**src/rtl/uart_pkg.sv**
```systemverilog
// Shared UART definitions: receive FSM state encoding and framing widths.
package uart_pkg;

    localparam int UART_MAX_BITS = 8;
    localparam int BIT_CNT_W     = 3;

    typedef enum logic [2:0] {
        IDLE   = 3'd0,
        START  = 3'd1,
        DATA   = 3'd2,
        PARITY = 3'd3,
        STOP   = 3'd4,
        BREAK  = 3'd5
    } uart_state_e;

endpackage

```
**src/rtl/sync_2ff.sv**
```systemverilog
// Two-flop synchroniser for a single asynchronous input bit.
module sync_2ff #(
    parameter logic RESET_VAL = 1'b1
) (
    input  logic clk,
    input  logic rst,
    input  logic d,
    output logic q
);

    logic meta;

    always_ff @(posedge clk or posedge rst) begin
        if (rst) begin
            meta <= RESET_VAL;
            q    <= RESET_VAL;
        end else begin
            meta <= d;
            q    <= meta;
        end
    end

endmodule

```
**src/rtl/uart_rx_fsm.sv**
```systemverilog
// UART receive framing engine: start detect, mid-bit sampling, parity and stop checks.
//
// state  | meaning
// IDLE   | line idle, waiting for a falling edge on the synchronised line
// START  | baud counter running, confirming the start bit at mid-bit
// DATA   | shifting in DATA_BITS data bits, LSB first
// PARITY | sampling the parity bit and latching the mismatch flag
// STOP   | sampling the stop bit and issuing the result strobe
// BREAK  | stop bit was low; waiting for the line to return high
module uart_rx_fsm #(
    parameter int DATA_BITS  = 8,
    parameter int PARITY_EN  = 0,
    parameter int PARITY_ODD = 0
) (
    input  logic       clk,
    input  logic       rst,
    input  logic       rxd,
    input  logic       baud_pulse,
    output logic       baud_en,
    output logic [7:0] rx_data,
    output logic       rx_valid,
    output logic       frame_err,
    output logic       parity_err,
    output logic       busy
);
    import uart_pkg::*;

    localparam logic [BIT_CNT_W-1:0] LAST_BIT = BIT_CNT_W'(DATA_BITS - 1);

    uart_state_e            state, state_nxt;
    logic                   rxd_s, rxd_d;
    logic [DATA_BITS-1:0]   shift_reg;
    logic [BIT_CNT_W-1:0]   bit_cnt;
    logic                   par_err_q;
    logic                   par_bad;
    logic                   shift_en, cnt_clr, par_store, data_load;
    logic                   valid_nxt, ferr_nxt, perr_nxt;

    sync_2ff #(.RESET_VAL(1'b1)) u_sync (
        .clk (clk),
        .rst (rst),
        .d   (rxd),
        .q   (rxd_s)
    );

    // Parity over data plus the received parity bit: 1 means odd count of ones.
    assign par_bad = (PARITY_ODD != 0) ? ~(^shift_reg ^ rxd_s) : (^shift_reg ^ rxd_s);

    assign baud_en = (state == START) || (state == DATA) ||
                     (state == PARITY) || (state == STOP);
    assign busy    = (state != IDLE);

    always_comb begin
        state_nxt = state;
        shift_en  = 1'b0;
        cnt_clr   = 1'b0;
        par_store = 1'b0;
        data_load = 1'b0;
        valid_nxt = 1'b0;
        ferr_nxt  = 1'b0;
        perr_nxt  = 1'b0;
        case (state)
            IDLE: begin
                if (rxd_d && !rxd_s) state_nxt = START;
            end
            START: begin
                if (baud_pulse) begin
                    if (!rxd_s) begin
                        state_nxt = DATA;
                        cnt_clr   = 1'b1;
                    end else begin
                        state_nxt = IDLE;
                    end
                end
            end
            DATA: begin
                if (baud_pulse) begin
                    shift_en = 1'b1;
                    if (bit_cnt == LAST_BIT) begin
                        if (PARITY_EN != 0) state_nxt = PARITY;
                        else                state_nxt = STOP;
                    end
                end
            end
            PARITY: begin
                if (baud_pulse) begin
                    par_store = 1'b1;
                    state_nxt = STOP;
                end
            end
            STOP: begin
                if (baud_pulse) begin
                    data_load = 1'b1;
                    if (rxd_s) begin
                        valid_nxt = !par_err_q;
                        perr_nxt  = par_err_q;
                        state_nxt = IDLE;
                    end else begin
                        ferr_nxt  = 1'b1;
                        state_nxt = BREAK;
                    end
                end
            end
            BREAK: begin
                if (rxd_s) state_nxt = IDLE;
            end
            default: state_nxt = IDLE;
        endcase
    end

    always_ff @(posedge clk or posedge rst) begin
        if (rst) begin
            state      <= IDLE;
            rxd_d      <= 1'b1;
            shift_reg  <= '0;
            bit_cnt    <= '0;
            par_err_q  <= 1'b0;
            rx_data    <= '0;
            rx_valid   <= 1'b0;
            frame_err  <= 1'b0;
            parity_err <= 1'b0;
        end else begin
            state      <= state_nxt;
            rxd_d      <= rxd_s;
            rx_valid   <= valid_nxt;
            frame_err  <= ferr_nxt;
            parity_err <= perr_nxt;
            if (cnt_clr) begin
                bit_cnt   <= '0;
                par_err_q <= 1'b0;
            end else if (shift_en) begin
                bit_cnt <= bit_cnt + 1'b1;
            end
            if (shift_en)  shift_reg <= {rxd_s, shift_reg[DATA_BITS-1:1]};
            if (par_store) par_err_q <= par_bad;
            if (data_load) rx_data   <= UART_MAX_BITS'(shift_reg);
        end
    end

endmodule

```
**config.mk**
```make
export PLATFORM = asap7
export DESIGN_NAME = uart_rx_fsm
export DESIGN_NICKNAME = d
export VERILOG_FILES = /design/src/rtl/uart_pkg.sv /design/src/rtl/sync_2ff.sv /design/src/rtl/uart_rx_fsm.sv
export SDC_FILE = /design/constraint.sdc
export NUM_CORES = 1
export LEC_CHECK = 0
export ABC_AREA = 1
export BUFFER_PORTS_ARGS = -buffer_cell BUFx2_ASAP7_75t_R
export CORE_AREA = 1 1 9.3 7.1
export CORNER = WC
export CTS_BUF_LIST = BUFx4_ASAP7_75t_R BUFx8_ASAP7_75t_R
export DETAILED_ROUTE_END_ITERATION = 16
export DIE_AREA = 0 0 10.3 8.1
export GPL_TIMING_DRIVEN = 0
export MAX_ROUTING_LAYER = M5
export PLACE_DENSITY = 0.78
export SYNTH_ARGS = -nofsm -noshare
export SYNTH_HDL_FRONTEND = slang
export SYNTH_SLANG_ARGS = --single-unit
```
**constraint.sdc**
```tcl
# times in ps, capacitances in fF
create_clock -name clk -period 450 [get_ports clk]
set_input_delay 45 -clock clk [delete_from_list [all_inputs] [get_ports clk]]
set_output_delay 45 -clock clk [all_outputs]
set_load 2 [all_outputs]
```
**asap7_excerpts/config.mk**
```make
# From asap7/config.mk (excerpt)
# The design's config.mk overrides what is set with ?=.
export DONT_USE_CELLS          = *x1p*_ASAP7* *xp*_ASAP7*
export DONT_USE_CELLS          += SDF* ICG*
export IO_PLACER_H             ?= M4
export IO_PLACER_V             ?= M5
export PLACE_DENSITY ?= 0.60
export MIN_ROUTING_LAYER       ?= M2
export MIN_CLK_ROUTING_LAYER   ?= M4
export MAX_ROUTING_LAYER       ?= M7
```
**asap7_excerpts/tech.lef**
```lef
# From asap7/lef/asap7_tech_1x_201209.lef (excerpt)
LAYER M2
  TYPE ROUTING ;
  DIRECTION HORIZONTAL ;
  WIDTH 0.018 ;
  PITCH 0.045 0.036 ;
END M2
LAYER M3
  TYPE ROUTING ;
  DIRECTION VERTICAL ;
  PITCH 0.036 ;
  WIDTH 0.018 ;
END M3
LAYER M4
  TYPE ROUTING ;
  DIRECTION HORIZONTAL ;
  PITCH 0.048 ;
  WIDTH 0.024 ;
END M4
LAYER M5
  TYPE ROUTING ;
  DIRECTION VERTICAL ;
  PITCH 0.048 ;
  WIDTH 0.024 ;
END M5
LAYER M6
  TYPE ROUTING ;
  DIRECTION HORIZONTAL ;
  PITCH 0.064 ;
  WIDTH 0.032 ;
END M6
LAYER M7
  TYPE ROUTING ;
  DIRECTION VERTICAL ;
  PITCH 0.064 ;
  WIDTH 0.032 ;
  TYPE ROUTING ;
  DIRECTION VERTICAL ;
END M7
# From asap7/lef/asap7sc7p5t_28_R_1x_220121a.lef (excerpt)
SITE asap7sc7p5t
  CLASS CORE ;
  SIZE 0.054 BY 0.270 ;
END asap7sc7p5t
```
**asap7_excerpts/setRC.tcl**
```tcl
# From asap7/setRC.tcl (excerpt)
# kohm/um and fF/um, for estimates until the routed wires are extracted.
set_layer_rc -layer M2 -resistance 4.62311E-02 -capacitance 1.84542E-01
set_layer_rc -layer M3 -resistance 3.63251E-02 -capacitance 1.53955E-01
set_layer_rc -layer M4 -resistance 2.03083E-02 -capacitance 1.89434E-01
set_layer_rc -layer M5 -resistance 1.93005E-02 -capacitance 1.71593E-01
set_layer_rc -layer M6 -resistance 1.18619E-02 -capacitance 1.76146E-01
set_layer_rc -layer M7 -resistance 1.25311E-02 -capacitance 1.47030E-01
set_wire_rc -signal -resistance 3.23151E-02 -capacitance 1.73323E-01
set_wire_rc -clock -resistance 5.13971E-02 -capacitance 1.44549E-01
```
**asap7_excerpts/cells.lib**
```liberty
/* An excerpt, not the whole library; the values are those that the flow read. Cells: for some kinds
   of gate, the type with the most instances after synthesis (run 1). Some cells of the worst setup
   path after layout (run 1) are included. Some of that path's arcs have their delay table, with
   only the index points near the path's slews and loads. Where several tables fit an arc's edges,
   the slowest sets its delay; tables that set no delay on this path are left out. All files have
   the units and conditions of the first. Everything else is left out. */
/* asap7/lib/NLDM/asap7sc7p5t_AO_RVT_SS_nldm_211120.lib.gz */
library (asap7sc7p5t_AO_RVT_SS_nldm_211120) {
  delay_model : table_lookup;
  capacitive_load_unit (1,ff);
  leakage_power_unit : "1pW";
  time_unit : "1ps";
  voltage_unit : "1V";
  input_threshold_pct_fall : 50;
  input_threshold_pct_rise : 50;
  nom_temperature : 100;
  nom_voltage : 0.63;
  output_threshold_pct_fall : 50;
  output_threshold_pct_rise : 50;
  slew_lower_threshold_pct_fall : 10;
  slew_lower_threshold_pct_rise : 10;
  slew_upper_threshold_pct_fall : 90;
  slew_upper_threshold_pct_rise : 90;
  operating_conditions (PVT_0P63V_100C) {
    process : 1;
    temperature : 100;
    voltage : 0.63;
  }
  cell (AO21x2_ASAP7_75t_R) {
    area : 0.10206;
    leakage_power () {
      value : 2239.41;
    }
    pin (Y) {
      direction : output;
      function : "(A1 * A2) + (B)";
    }
    pin (A1) {
      direction : input;
      capacitance : 0.514953;
      rise_capacitance : 0.514953;
      fall_capacitance : 0.508024;
    }
    pin (A2) {
      direction : input;
      capacitance : 0.529686;
      rise_capacitance : 0.529686;
      fall_capacitance : 0.529582;
    }
    pin (B) {
      direction : input;
      capacitance : 0.530288;
      rise_capacitance : 0.526534;
      fall_capacitance : 0.530288;
    }
  }
}
/* asap7/lib/NLDM/asap7sc7p5t_INVBUF_RVT_SS_nldm_220122.lib.gz */
library (asap7sc7p5t_INVBUF_RVT_SS_nldm_211120) {
  lu_table_template (delay_template_7x7_x1) {
    variable_1 : input_net_transition;
    variable_2 : total_output_net_capacitance;
  }
  cell (BUFx2_ASAP7_75t_R) {
    area : 0.0729;
    pin (Y) {
      direction : output;
      function : "A";
      timing () {
        related_pin : "A";
        timing_sense : positive_unate;
        timing_type : combinational;
        cell_fall (delay_template_7x7_x1) {
          index_1 ("10, 20, 40");
          index_2 ("1.44, 2.88");
          values ( \
            "29.3422, 33.9744", \
            "32.9584, 37.607", \
            "39.9892, 44.6455" \
          );
        }
      }
    }
    pin (A) {
      direction : input;
      capacitance : 0.5065;
      rise_capacitance : 0.5065;
      fall_capacitance : 0.506375;
    }
  }
  cell (INVx1_ASAP7_75t_R) {
    area : 0.04374;
    leakage_power () {
      value : 707.158;
    }
    pin (Y) {
      direction : output;
      function : "!A";
    }
    pin (A) {
      direction : input;
      capacitance : 0.578766;
      rise_capacitance : 0.578766;
      fall_capacitance : 0.578112;
    }
  }
}
/* asap7/lib/NLDM/asap7sc7p5t_SEQ_RVT_SS_nldm_220123.lib */
library (asap7sc7p5t_SEQ_RVT_SS_nldm_220123) {
  lu_table_template (delay_template_7x7) {
    variable_1 : input_net_transition;
    variable_2 : total_output_net_capacitance;
  }
  cell (DFFASRHQNx1_ASAP7_75t_R) {
    area : 0.37908;
    leakage_power () {
      value : 4004.39;
    }
    pin (QN) {
      direction : output;
      function : "IQN";
      timing () {
        related_pin : "CLK";
        timing_sense : non_unate;
        timing_type : rising_edge;
        cell_fall (delay_template_7x7) {
          index_1 ("10, 20, 40");
          index_2 ("2.88, 5.76");
          values ( \
            "105.75, 126.286", \
            "109.433, 129.978", \
            "116.347, 136.878" \
          );
        }
      }
    }
    pin (CLK) {
      direction : input;
      capacitance : 0.433982;
      rise_capacitance : 0.433982;
      fall_capacitance : 0.433396;
    }
    pin (D) {
      direction : input;
      capacitance : 0.527811;
      rise_capacitance : 0.527811;
      fall_capacitance : 0.521693;
    }
    pin (RESETN) {
      direction : input;
      capacitance : 0.704025;
      rise_capacitance : 0.704025;
      fall_capacitance : 0.701066;
    }
    pin (SETN) {
      direction : input;
      capacitance : 1.02641;
      rise_capacitance : 1.02641;
      fall_capacitance : 1.0259;
    }
    ff (IQN,IQNN) {
      clear : "!SETN";
      clocked_on : "CLK";
      next_state : "!D";
      preset : "!RESETN";
    }
  }
}
/* asap7/lib/NLDM/asap7sc7p5t_SIMPLE_RVT_SS_nldm_211120.lib.gz */
library (asap7sc7p5t_SIMPLE_RVT_SS_nldm_211120) {
  lu_table_template (delay_template_7x7_x1) {
    variable_1 : input_net_transition;
    variable_2 : total_output_net_capacitance;
  }
  cell (NAND2x1_ASAP7_75t_R) {
    area : 0.08748;
    leakage_power () {
      value : 1019.9;
    }
    pin (Y) {
      direction : output;
      function : "(!A) + (!B)";
      timing () {
        related_pin : "A";
        timing_sense : negative_unate;
        timing_type : combinational;
        cell_rise (delay_template_7x7_x1) {
          index_1 ("80, 160");
          index_2 ("0.72, 1.44, 2.88");
          values ( \
            "36.5192, 44.0199, 56.3233", \
            "49.6106, 59.9014, 76.6312" \
          );
        }
      }
    }
    pin (A) {
      direction : input;
      capacitance : 0.924899;
      rise_capacitance : 0.924899;
      fall_capacitance : 0.89242;
    }
    pin (B) {
      direction : input;
      capacitance : 0.924444;
      rise_capacitance : 0.924352;
      fall_capacitance : 0.924444;
    }
  }
  cell (NOR2x1_ASAP7_75t_R) {
    area : 0.08748;
    leakage_power () {
      value : 1352.53;
    }
    pin (Y) {
      direction : output;
      function : "(!A * !B)";
    }
    pin (A) {
      direction : input;
      capacitance : 0.940205;
      rise_capacitance : 0.913092;
      fall_capacitance : 0.940205;
    }
    pin (B) {
      direction : input;
      capacitance : 0.955654;
      rise_capacitance : 0.955654;
      fall_capacitance : 0.953931;
    }
  }
  cell (XOR2x2_ASAP7_75t_R) {
    area : 0.16038;
    pin (Y) {
      direction : output;
      function : "(A * !B) + (!A * B)";
      timing () {
        related_pin : "A";
        timing_sense : negative_unate;
        timing_type : combinational;
        when : "B";
        cell_fall (delay_template_7x7_x1) {
          index_1 ("20, 40, 80, 160");
          index_2 ("1.44, 2.88");
          values ( \
            "43.435, 47.949", \
            "48.8812, 53.4077", \
            "56.2571, 60.7803", \
            "66.4639, 71.0301" \
          );
        }
      }
    }
    pin (A) {
      direction : input;
      capacitance : 0.847255;
      rise_capacitance : 0.783507;
      fall_capacitance : 0.847255;
    }
    pin (B) {
      direction : input;
      capacitance : 0.901156;
      rise_capacitance : 0.901156;
      fall_capacitance : 0.893152;
    }
  }
}
```
# Word-level counts from Yosys, hierarchy flattened
# Cells that the tools add are included.
# word_totals
register_bits	29
in_bits	4
output_inout_bits	13
# op_classes
addsub	1
n_eq_ne	13
n_mux	28
bitwise	1
n_reduce_logical	12
# op_table
operator	n
3-bit two-way mux	10
3-bit one-hot mux with 6 select lines	1
1-bit two-way mux	16
2-bit inequality test, second input constant	5
3-bit == test, second input constant	3
8-bit parity	1
7-bit AND reduction	1
3-bit by 2-bit == test with 1-bit output, second input constant	2
2-bit by 1-bit inequality test with 1-bit output, second input constant	2
2-bit nonzero test	2
3-bit by 1-bit adder with 3-bit output, second input constant	1
3-bit by 1-bit == test with 1-bit output, second input constant	1
3-bit logical NOT	1
1-bit logical OR	3
3-bit nonzero test	1
1-bit logical NOT	2
2-bit two-way mux	1
1-bit logical AND	1
1-bit bitwise XOR	1

# Depth between registers and ports, before layout
# Gate-level depths: netlist (run 1).
# logic_depth
word_depth	5
ltp_mapped	9
depth_no_buf	9

# Hierarchy
# Synthesis (run 1) repeated with hierarchy kept, for this count alone.
# unflattened
hier_cells	157
hier_area_um2	22.716
# modules_own_cells
mod	n_inst	cells_each	area_each_um2
uart_rx_fsm	1	151	21.695
sync_2ff	1	6	1.021

# Worst setup path after synthesis (run 1)
# No wires, ideal clock.
# synth_timing
path_kind	register to register
start	register state[1]
end	register bit_cnt[2]
arrival_time_ps	325.9
t_required_ps	416.0
slack_ps	90.1
path_stages_with_launch	10
n_path_buf	2
path_cell_list	DFFASRHQNx1 -> INVx3 -> NAND2x2 -> INVx3 -> NAND2x2 -> NOR2x2 -> BUFx12f -> BUFx12f -> AOI21x1 -> OA21x2
# synth_via
elab_chain_len	3
word_cells_on_any_way	6
cone_classes	eq/ne: 2; mux: 3; reduce/logical: 1
# synth_rtl
item	line	source
from (decl)	uart_rx_fsm.sv:30	uart_state_e state, state_nxt;
from (signal assigned)	uart_rx_fsm.sv:123	state <= state_nxt;
3-bit by 1-bit == test with 1-bit output or 3-bit by 2-bit == test with 1-bit output (tied branches)	uart_rx_fsm.sv:62	case (state)
1-bit two-way mux	uart_rx_fsm.sv:62	
3-bit two-way mux or 2-bit nonzero test (tied branches)	n/a	
to (signal assigned)	uart_rx_fsm.sv:132	bit_cnt <= bit_cnt + 1'b1;
to (decl)	uart_rx_fsm.sv:33	logic [BIT_CNT_W-1:0] bit_cnt;
# Several ways; a longest one is shown, not always the timed one.
# A chain may end at the register's enable or synchronous reset.

# Worst setup path after layout (run 1)
# layout_timing
start	register state[0]
end	output port baud_en
# layout_via
elab_chain_len	4
word_cells_on_any_way	7
cone_classes	eq/ne: 4; reduce/logical: 3
# layout_rtl
item	line	source
3-bit by 1-bit == test with 1-bit output or 3-bit by 2-bit == test with 1-bit output (tied branches)	uart_rx_fsm.sv:49	assign baud_en = (state == START) || (state == DATA) ||
1-bit logical OR (2 in a row)	uart_rx_fsm.sv:49	
1-bit logical OR *	uart_rx_fsm.sv:50	(state == PARITY) || (state == STOP);
to (decl)	uart_rx_fsm.sv:19	output logic baud_en,
# Mark *: on every way between the ends. The rest lies on a longest branch, timed or not.

# Cells and area after synthesis (run 1), for the excerpt's cell types
# synth_cell_usage
cell_type	n	total_area_um2
INVx1	32	1.400
DFFASRHQNx1	29	10.993
NOR2x1	20	1.750
NAND2x1	10	0.875
AO21x2	8	0.816
XOR2x2	4	0.642
other types (21)	57	6.911
all cells	160	23.386

# Cell delays on the worst setup path of the routed design (run 1)
# Extracted parasitics: loads include the wires, and delays are computed at the effective capacitance, not at the whole load.
# layout_launch
path_kind	register to output
launch_clk_at_ps	76.1
# layout_path_arcs
cell_type	arc	edges	input_wire_delay_ps	input_slew_ps	load_cap_fF	cell_delay_ps
DFFASRHQNx1	CLK -> QN	rise -> fall	0.0	28.7	5.62	131.8
NAND2x1	A -> Y	fall -> rise	0.2	87.5	2.68	56.4
XOR2x2	A -> Y	rise -> fall	0.1	63.8	2.75	57.2
BUFx2	A -> Y	fall -> fall	0.3	26.2	2.16	37.4
# layout_path_end
arrival_time_ps	359.6
t_required_ps	405.0
slack_ps	45.4

==> results.cfg, run 1 <==
[outcome]
status = completed

[timing]
grt_setup_unrepaired = no
fmax_mhz = 2471
finalWorstSetupSlack_ps = 45.38
timing.final.max_slew_violations = 0
min_period_ps = 404.6
timing.setup.tns_ps = 0
relSlewSlack_pct = 68.13
max_slew.worst_pin.slew_ps = 102.0
skew_ps = 4.307
hold_violations = 0
setup_viol = 0
min_period_over_period_pct = 89.92
timing.hold.ws_ps = 7.387

[clock_tree]
hold_buffers = 3
cts_tree = built
clk_latency_ps = 77
clk_pin_slew_ps = 29
clock-sinks = 29
clock_path_buffers = 2
cts_resized = 0
root_buffer = BUFx4
htreeDepth = 2
cts_setup_buffers = 0
cts_buffers = 5

[final_layout]
antenna_cells = 0
mostFrequentLayoutCell = INVx1
area_growth_pct = 20.95
nets = 219
fill_cells = 265
mostFrequentLayoutCells = INVx1 (31), DFFASRHQNx1 (29), TIEHIx1 (29)
drive_above_1_share_pct = 29.63
fin_cells = 260

[global_route]
grt_usage_pct = 7.321
grt_pass1_wl_um = 597
grt_overflow_total = 0
grt_pass1_vias = 1286
m4_usage_pct = 2.469
grt_max_degree = 21
grtUsagem2_pct = 13.61
busiest_layer = M2
use_m3_pct = 10.01

[worst_setup_path]
path_cells = NAND2x1 -> XOR2x2 -> BUFx2
reg2regPathDepth = 5
reg2reg_from = state[0]
r2r_setup_slack_ps = 65
critPathLaunchType = flip-flop
reg2reg_to = parity_err
crit_path_end_kind = primary output
cp-endpoint = baud_en
cp.arrival_ps = 360
worstPathRequired_ps = 405
critPathSlowestCell = DFFASRHQNx1
cp_max_fo = 5
crit_start = state[0]
critPathMaxStageDelay_ps = 132
setup.worst_path.class = reg -> out

[floorplanning]
start_util_pct = 47.65
die_w_um = 10.30
chipHeight_um = 8.100
core-area_um2 = 49.08
boundaryPins = 17
num_rows = 22
die-area_um2 = 83.43

[synth]
synth_xor_area_share_pct = 4.115
ys_ff_latch = 29
synth_fa_ha_area_share_pct = 0
syn_inst = 160
synth_area_leaders = DFFASRHQNx1 (47%), NOR2x1 (7.5%), INVx1 (6.0%)
synth_cell_types = 27
synthSimpleGateAreaFrac_pct = 25.06
syn_avg_cell_area_um2 = 0.1462
ys_warn_count = 1
syn_area_um2 = 23.39
yosysSeqAreaShare_pct = 47.01
yosys.area.top_type = DFFASRHQNx1
synth_top_area_share_pct = 47.01
synth_comb_area_leader = simple AND/OR/NAND/NOR gates
synth_compound_area_share_pct = 13.28

[route]
wl_m4_um = 27
routed_via_density = 5.481
drc = 0
dr.pass1.iters = 4
wl_um = 347
route.m3.wl_um = 160
m2Wirelength_um = 151
first_iter_violations = 35
ant_nets = 0
via_count = 1425
wire_per_inst_um = 1.335

[placed_design]
placed_cells = 249
hpwl_um = 264.5
numPortBuffers = 16
gp_congestion = 0.5602
dp_slack_ps = 69.72

[power_and_ir_drop]
ir_drop_v = 0.004052
p_leak_nw = 273.4
powerDensity_nw_per_um2 = 12060

[worst_hold_path]
min_path_type = in -> async

[flow_run]
cap_violations = 0
-- how the worst min path moves through the flow --
stage	from	end	slack [ps]	cells after the start
floorplan	rxd	u_sync.meta	26	0
global placement	rxd	u_sync.meta	52	1
detailed placement	rxd	u_sync.meta	52	1
CTS	rst	bit_cnt[2]	6	3
global route	rst	bit_cnt[2]	6	3
finish	rst	bit_cnt[2]	7	3
-- per-layer routing --
| metal | up-vias | share of wire (%) |
|---|---|---|
| M5 | 0 | 2.3 |
| M6 | 0 | 0 |
| M3 | 56 | 46 |
| M2 | 788 | 44 |
| M4 | 13 | 7.8 |
| M7 | - | 0 |
| M1 | 568 | - |
-- per-stage QoR --
step	util, %	area, µm²	total power (W)
after detailed placement	55.70	27.34	0.0003028
final	57.64	28.29	0.0003410
after global placement	55.14	27.06	0.0002997
after global routing	57.64	28.29	0.0003544
after floorplan	-	24.61	0.0002736
after CTS	57.64	28.29	0.0003428
-- synthesized netlist by cell type --
cell type,count
NOR3x1,3
XNOR2x2,2
INVx1,32
NAND3x1,3
OR3x1,3
AOI21x1,7
INVx3,2
AND3x1,5
AND4x2,1
NOR2x1,20
INVx8,1
TIEHIx1,1
BUFx6f,1
XOR2x2,4
AND2x2,2
AO21x2,8
DFFASRHQNx1,29
OA21x2,3
OAI21x1,4
NAND2x2,3
NOR2x2,2
AO21x1,8
AND3x4,2
INVx2,1
BUFx12f,2
NAND2x1,10
AND2x4,1
-- where the power goes --
part           switching [W]  internal (W)   total, W
sequential         0.0000245     0.0000896   0.000114
clock              0.0000197     0.0000196  0.0000393
combinational      0.0000959     0.0000914   0.000188
total               0.000140      0.000201   0.000341
-- area by class of cell --
type / count / area, µm² / share of cell area, %
plain buffers: 3 / 0.6707 / 2.371
clock buffers: 6 / 0.6124 / 2.165
inverters: 36 / 1.764 / 6.237
multi-input cells: 91 / 9.929 / 35.10
flip-flops and latches: 29 / 10.99 / 38.87
tie cells: 29 / 1.268 / 4.485
well taps: 44 / 1.283 / 4.536
repair buffers: 20 / 1.648 / 5.825
clock inverters: 2 / 0.1166 / 0.4124
-- critical path, delay by kind of cell (launching register included) --
kind          cells  cell delay [ps]
xor+xnor          1               57
buf+inv           1               37
flops             1              132
simple gates      1               56
-- kinds of logic (layout without fill, tap and decap cells) --
| logic type | after synthesis | count (layout) |
|---|---|---|
| and+or+nand+nor | 55 | 55 |
| buffers and inverters | 39 | 67 |
| AOI/OAI and AO/OA | 30 | 30 |
| DFF | 29 | 29 |
| xor gates and xnor gates | 6 | 6 |
| other | 1 | 29 |
No activity file was read; power rests on OpenSTA's default activity.
==> run 2: changes to the inputs <==
Settings changed: ABC_AREA 1 to default, CORE_AREA 1 1 9.3 7.1 to 1 1 8.8 6.7, DIE_AREA 0 0 10.3 8.1 to 0 0 9.8 7.7, PLACE_DENSITY 0.78 to 0.79.
==> results.cfg, run 2 <==
[global_route]
use_m3_pct = 10.75
grtUsagem2_pct = 10.82
m4_usage_pct = 1.871
grt_usage_pct = 6.952
grt_pass1_wl_um = 507
grt_overflow_total = 0
busiest_layer = M2
grt_pass1_vias = 1135
grt_max_degree = 21

[synth]
synth_cell_types = 26
synth_area_leaders = DFFASRHQNx1 (54%), NAND2x1 (5.5%), OA21x2 (5.5%)
ys_dominant_reg_cell = DFFASRHQNx1
yosysSeqAreaShare_pct = 53.63
post-synth-top-count-cell = DFFASRHQNx1
ys_ff_latch = 29
ys_warn_count = 1
yosys.area.top_type = DFFASRHQNx1
synth_top_area_share_pct = 53.63
async_reset_ff_share_pct = 100.0
synthTopCellsByCount = DFFASRHQNx1 (29), INVx1 (19), NAND2x1 (13), OA21x2 (11), AND2x2 (10)
syn_avg_cell_area_um2 = 0.1565
syn_area_um2 = 20.50
syn_inst = 131

[timing]
max_slew.worst_pin.slew_ps = 88.29
min_period_over_period_pct = 87.19
timing.hold.ws_ps = 5.559
timing.setup.tns_ps = 0
timing.final.max_slew_violations = 0
skew_ps = 4.357
setup_viol = 0
fmax_mhz = 2549
min_period_ps = 392.4
relSlewSlack_pct = 72.41
grt_setup_unrepaired = no
hold_violations = 0

[worst_setup_path]
worstPathRequired_ps = 405
setup.worst_path.class = reg -> out
critPathLaunchType = flip-flop
crit_path_end_kind = primary output
cp.arrival_ps = 347
cp_max_fo = 6

[clock_tree]
cts_resized = 0
cts_buffers = 5
clk_pin_slew_ps = 29
root_buffer = BUFx4
clock_path_buffers = 2
htreeDepth = 2
hold_buffers = 3
clock-sinks = 29
clk_latency_ps = 76
cts_tree = built
cts_setup_buffers = 0

[route]
dr.pass1.iters = 2
wire_per_inst_um = 1.317
ant_nets = 0
m2Wirelength_um = 115
drc = 0
first_iter_violations = 21
routed_via_density = 5.489
route.m3.wl_um = 150
via_count = 1246
wl_m4_um = 22
wl_um = 299

[floorplanning]
core-area_um2 = 41.70
die_w_um = 9.800
boundaryPins = 17
die-area_um2 = 75.46
start_util_pct = 49.16
chipHeight_um = 7.700
num_rows = 20

[placed_design]
gp_congestion = 0.5934
placed_cells = 216
numPortBuffers = 16
hpwl_um = 230.6

[final_layout]
mostFrequentLayoutCells = DFFASRHQNx1 (29), TIEHIx1 (29), BUFx2 (20)
nets = 190
antenna_cells = 0
drive_above_1_share_pct = 36.90
area_growth_pct = 23.97
fin_cells = 227
fill_cells = 215

[flow_run]
cap_violations = 0

[power_and_ir_drop]
p_leak_nw = 248.2
totalPowerFinal_w = 0.0002538
ir_drop_v = 0.003009
powerDensity_nw_per_um2 = 9988

[outcome]
status = completed

[worst_hold_path]
min_path_type = in -> async
==> run 2: changes by cell type in the layout (fill, tap and decap cells not counted), sizes merged, moves of 2 or more <==
cell	before	now
OR2	0	2
INV	38	21
NOR2	22	1
XOR2	4	1
OR3	3	5
OA21	3	11
NAND3	3	0
BUF	29	33
NOR3	3	0
XNOR2	2	9
AND2	3	10
AO21	16	1
OAI21	4	2
==> run 2: final timing paths <==
check	start	to	slack, ps	cells after the start
setup / recovery	state[0]	baud_en	58	3
hold reg to reg	u_sync.meta	u_sync.q	64	1
min in group clk	rxd	u_sync.meta	21	3
setup reg to reg	state[0]	bit_cnt[2]	59	5
hold / removal	rst	parity_err	6	3
max in group asynchronous	rst	u_sync.meta	350	4
==> run 2: report_power, final <==
group / switching [W] / internal, W
Combinational: 0.0000502 / 0.0000620
Sequential: 0.0000155 / 0.0000810
Clock: 0.0000196 / 0.0000252
Total: 0.0000853 / 0.000168
==> run 2: cell type report <==
type                       count  area (µm²)  share of cell area (%)
clock buffer                   7      0.7873                   3.098
multi-input combinational     75       8.004                   31.50
buffer                         6      0.5686                   2.238
clock inverter                 1     0.07290                  0.2869
tie                           29       1.268                   4.991
sequential                    29       10.99                   43.26
timing repair buffer          20       1.648                   6.483
inverter                      20      0.9040                   3.557
tap                           40       1.166                   4.590
==> run 2: critical path, cell delays in order, from the launching register on <==
cell	delay (ps)
DFFASRHQNx1	124
NAND2x1	45
XNOR2x2	66
BUFx2	36
==> run 2: routing by layer <==
metal	vias to the layer above	share of wire (%)
M6	0	0
M1	488	-
M7	-	0
M5	0	3.7
M2	687	38
M3	55	50
M4	16	7.4
==> run 2: cells by family after synthesis <==
family	Yosys count	share of synthesized area [%]
buffers and inverters	26	7.112
flip-flops	29	53.63
XOR/XNOR	10	7.966
AO/OA/AOI/OAI	25	13.73
other	1	0.2134
AND/OR/NAND/NOR	40	17.35
==> run 2: per-stage QoR <==
stage	setup WS, ps	utilization [%]	instance area (µm²)
CTS	59.30	60.94	25.41
detailed placement	64.84	58.36	24.33
global placement	73.84	57.69	24.06
floorplan	87.25	-	21.72
finish	57.62	60.94	25.41
global route	49.92	60.94	25.41
==> run 3: changes to the inputs <==
--- a/config.mk
+++ b/config.mk
@@ -16,2 +16,3 @@
 export PLACE_DENSITY = 0.79
+export SETUP_SLACK_MARGIN = 10.0
 export SYNTH_ARGS = -nofsm -noshare
==> constraint.sdc (replaced) <==
# times in ps, capacitances in fF
create_clock -name clk -period 450 [get_ports clk]
set_input_delay 67.5 -clock clk [delete_from_list [all_inputs] [get_ports clk]]
set_output_delay 67.5 -clock clk [all_outputs]
set_load 2 [all_outputs]
==> results.cfg, run 3 (same netlist as run 2, synthesis figures left out) <==
[worst_hold_path]
min_path_type = in -> async

[clock_tree]
clock-sinks = 29
htreeDepth = 2
cts_tree = built
cts_buffers = 5
clock_path_buffers = 2
root_buffer = BUFx4
clk_pin_slew_ps = 28
cts_resized = 0
clk_latency_ps = 76

[route]
m2Wirelength_um = 115
wl_um = 297
routed_via_density = 5.476
wire_per_inst_um = 1.320
wl_m4_um = 21
via_count = 1232
route.m3.wl_um = 148
dr.pass1.iters = 2
first_iter_violations = 19
ant_nets = 0
drc = 0

[worst_setup_path]
reg2reg_to = bit_cnt[2]
cp.arrival_ps = 347
critPathLaunchType = flip-flop
critPathMaxStageDelay_ps = 124
crit_path_end_kind = primary output
critPathBufInv = 1
r2r_setup_slack_ps = 59
reg2reg_from = state[0]
critPathSlowestCell = DFFASRHQNx1
worstPathRequired_ps = 383
reg2regPathDepth = 5
cp.depth = 3
setup.worst_path.class = reg -> out
cp_top_family = flip-flops
path_cells = NAND2x1 -> XNOR2x2 -> BUFx2
crit_start = state[0]
cp-endpoint = baud_en
cp_max_fo = 6

[placed_design]
gp_congestion = 0.5934
dp_slack_ps = 64.84
placed_cells = 216
hpwl_um = 230.6
numPortBuffers = 16
placed_area_um2 = 24.33

[timing]
fmax_mhz = 2411
hold_violations = 0
max_slew.worst_pin.slew_ps = 88.30
finalWorstSetupSlack_ps = 35.15
grt_setup_unrepaired = no
min_period_over_period_pct = 92.19
timing.setup.tns_ps = 0
setup_viol = 0
relSlewSlack_pct = 72.41
skew_ps = 4.203
timing.final.max_slew_violations = 0
min_period_ps = 414.9

[power_and_ir_drop]
powerDensity_nw_per_um2 = 10030
p_leak_nw = 246.3
totalPowerFinal_w = 0.0002535
ir_drop_v = 0.003004

[final_layout]
antenna_cells = 0
mostFrequentLayoutCells = DFFASRHQNx1 (29), TIEHIx1 (29), INVx1 (18), BUFx2 (18), NAND2x1 (13)
fill_cells = 213
nets = 188
fin_cells = 225
drive_above_1_share_pct = 36.22
area_growth_pct = 23.26
finalInstanceArea_um2 = 25.27

[global_route]
grt_pass1_wl_um = 503
grtUsagem2_pct = 10.77
use_m3_pct = 10.63
grt_usage_pct = 6.901
busiest_layer = M2
grt_pass1_vias = 1117
grt_max_degree = 21
grt_overflow_total = 0
m4_usage_pct = 1.871

[floorplanning]
chipHeight_um = 7.700
die_w_um = 9.800
core-area_um2 = 41.70
start_util_pct = 49.16
die-area_um2 = 75.46
num_rows = 20
boundaryPins = 17

[flow_run]
cap_violations = 0

[outcome]
status = completed
-- run 3: changes by cell type in the layout (fill, tap and decap cells not counted) --
cell / delta
BUFx2: -2
-- run 3: cell type report --
class / instances / area (µm²) / share of cell area (%)
Sequential cell: 29 / 10.99 / 43.51
Buffer: 6 / 0.5686 / 2.250
Tap cell: 40 / 1.166 / 4.616
Timing Repair Buffer: 18 / 1.502 / 5.943
Clock inverter: 1 / 0.07290 / 0.2885
Multi-Input combinational cell: 75 / 8.004 / 31.68
Clock buffer: 7 / 0.7873 / 3.116
Inverter: 20 / 0.9040 / 3.578
Tie cell: 29 / 1.268 / 5.020
-- run 3: how the worst min path moves through the flow --
stage          slack [ps]         from     endpoint
6_report                2          rst   parity_err
3_5_place_dp           68  u_sync.meta     u_sync.q
5_1_grt                 2          rst   parity_err
4_1_cts                 2          rst   parity_err
3_3_place_gp           68  u_sync.meta     u_sync.q
2_1_floorplan          49          rxd  u_sync.meta
-- run 3: report_power, final --
group | total, W | switching, W | internal [W]
Combinational | 0.000112 | 0.0000502 | 0.0000618
Clock | 0.0000447 | 0.0000195 | 0.0000252
Sequential | 0.0000966 | 0.0000155 | 0.0000810
-- run 3: timing repair --
| action | CTS | global route |
|---|---|---|
| setup buffers | 0 | 0 |
| hold buffers | 1 | 0 |
| hold endpoints to repair | 1 | 0 |
-- run 3: routing by layer --
metal,vias to the layer above,part of all wire (%)
M1,484,-
M2,679,39
M3,53,50
M4,16,7.1
M5,0,3.7
M6,0,0
M7,-,0
-- run 3: per-stage QoR --
step,utilization [%],hold slack [ps]
3_3_place_gp,57.69,67.97
3_5_place_dp,58.36,68.19
4_1_cts,60.59,1.955
5_1_grt,60.59,1.540
2_1_floorplan,-,48.64
6_report,60.59,2.375
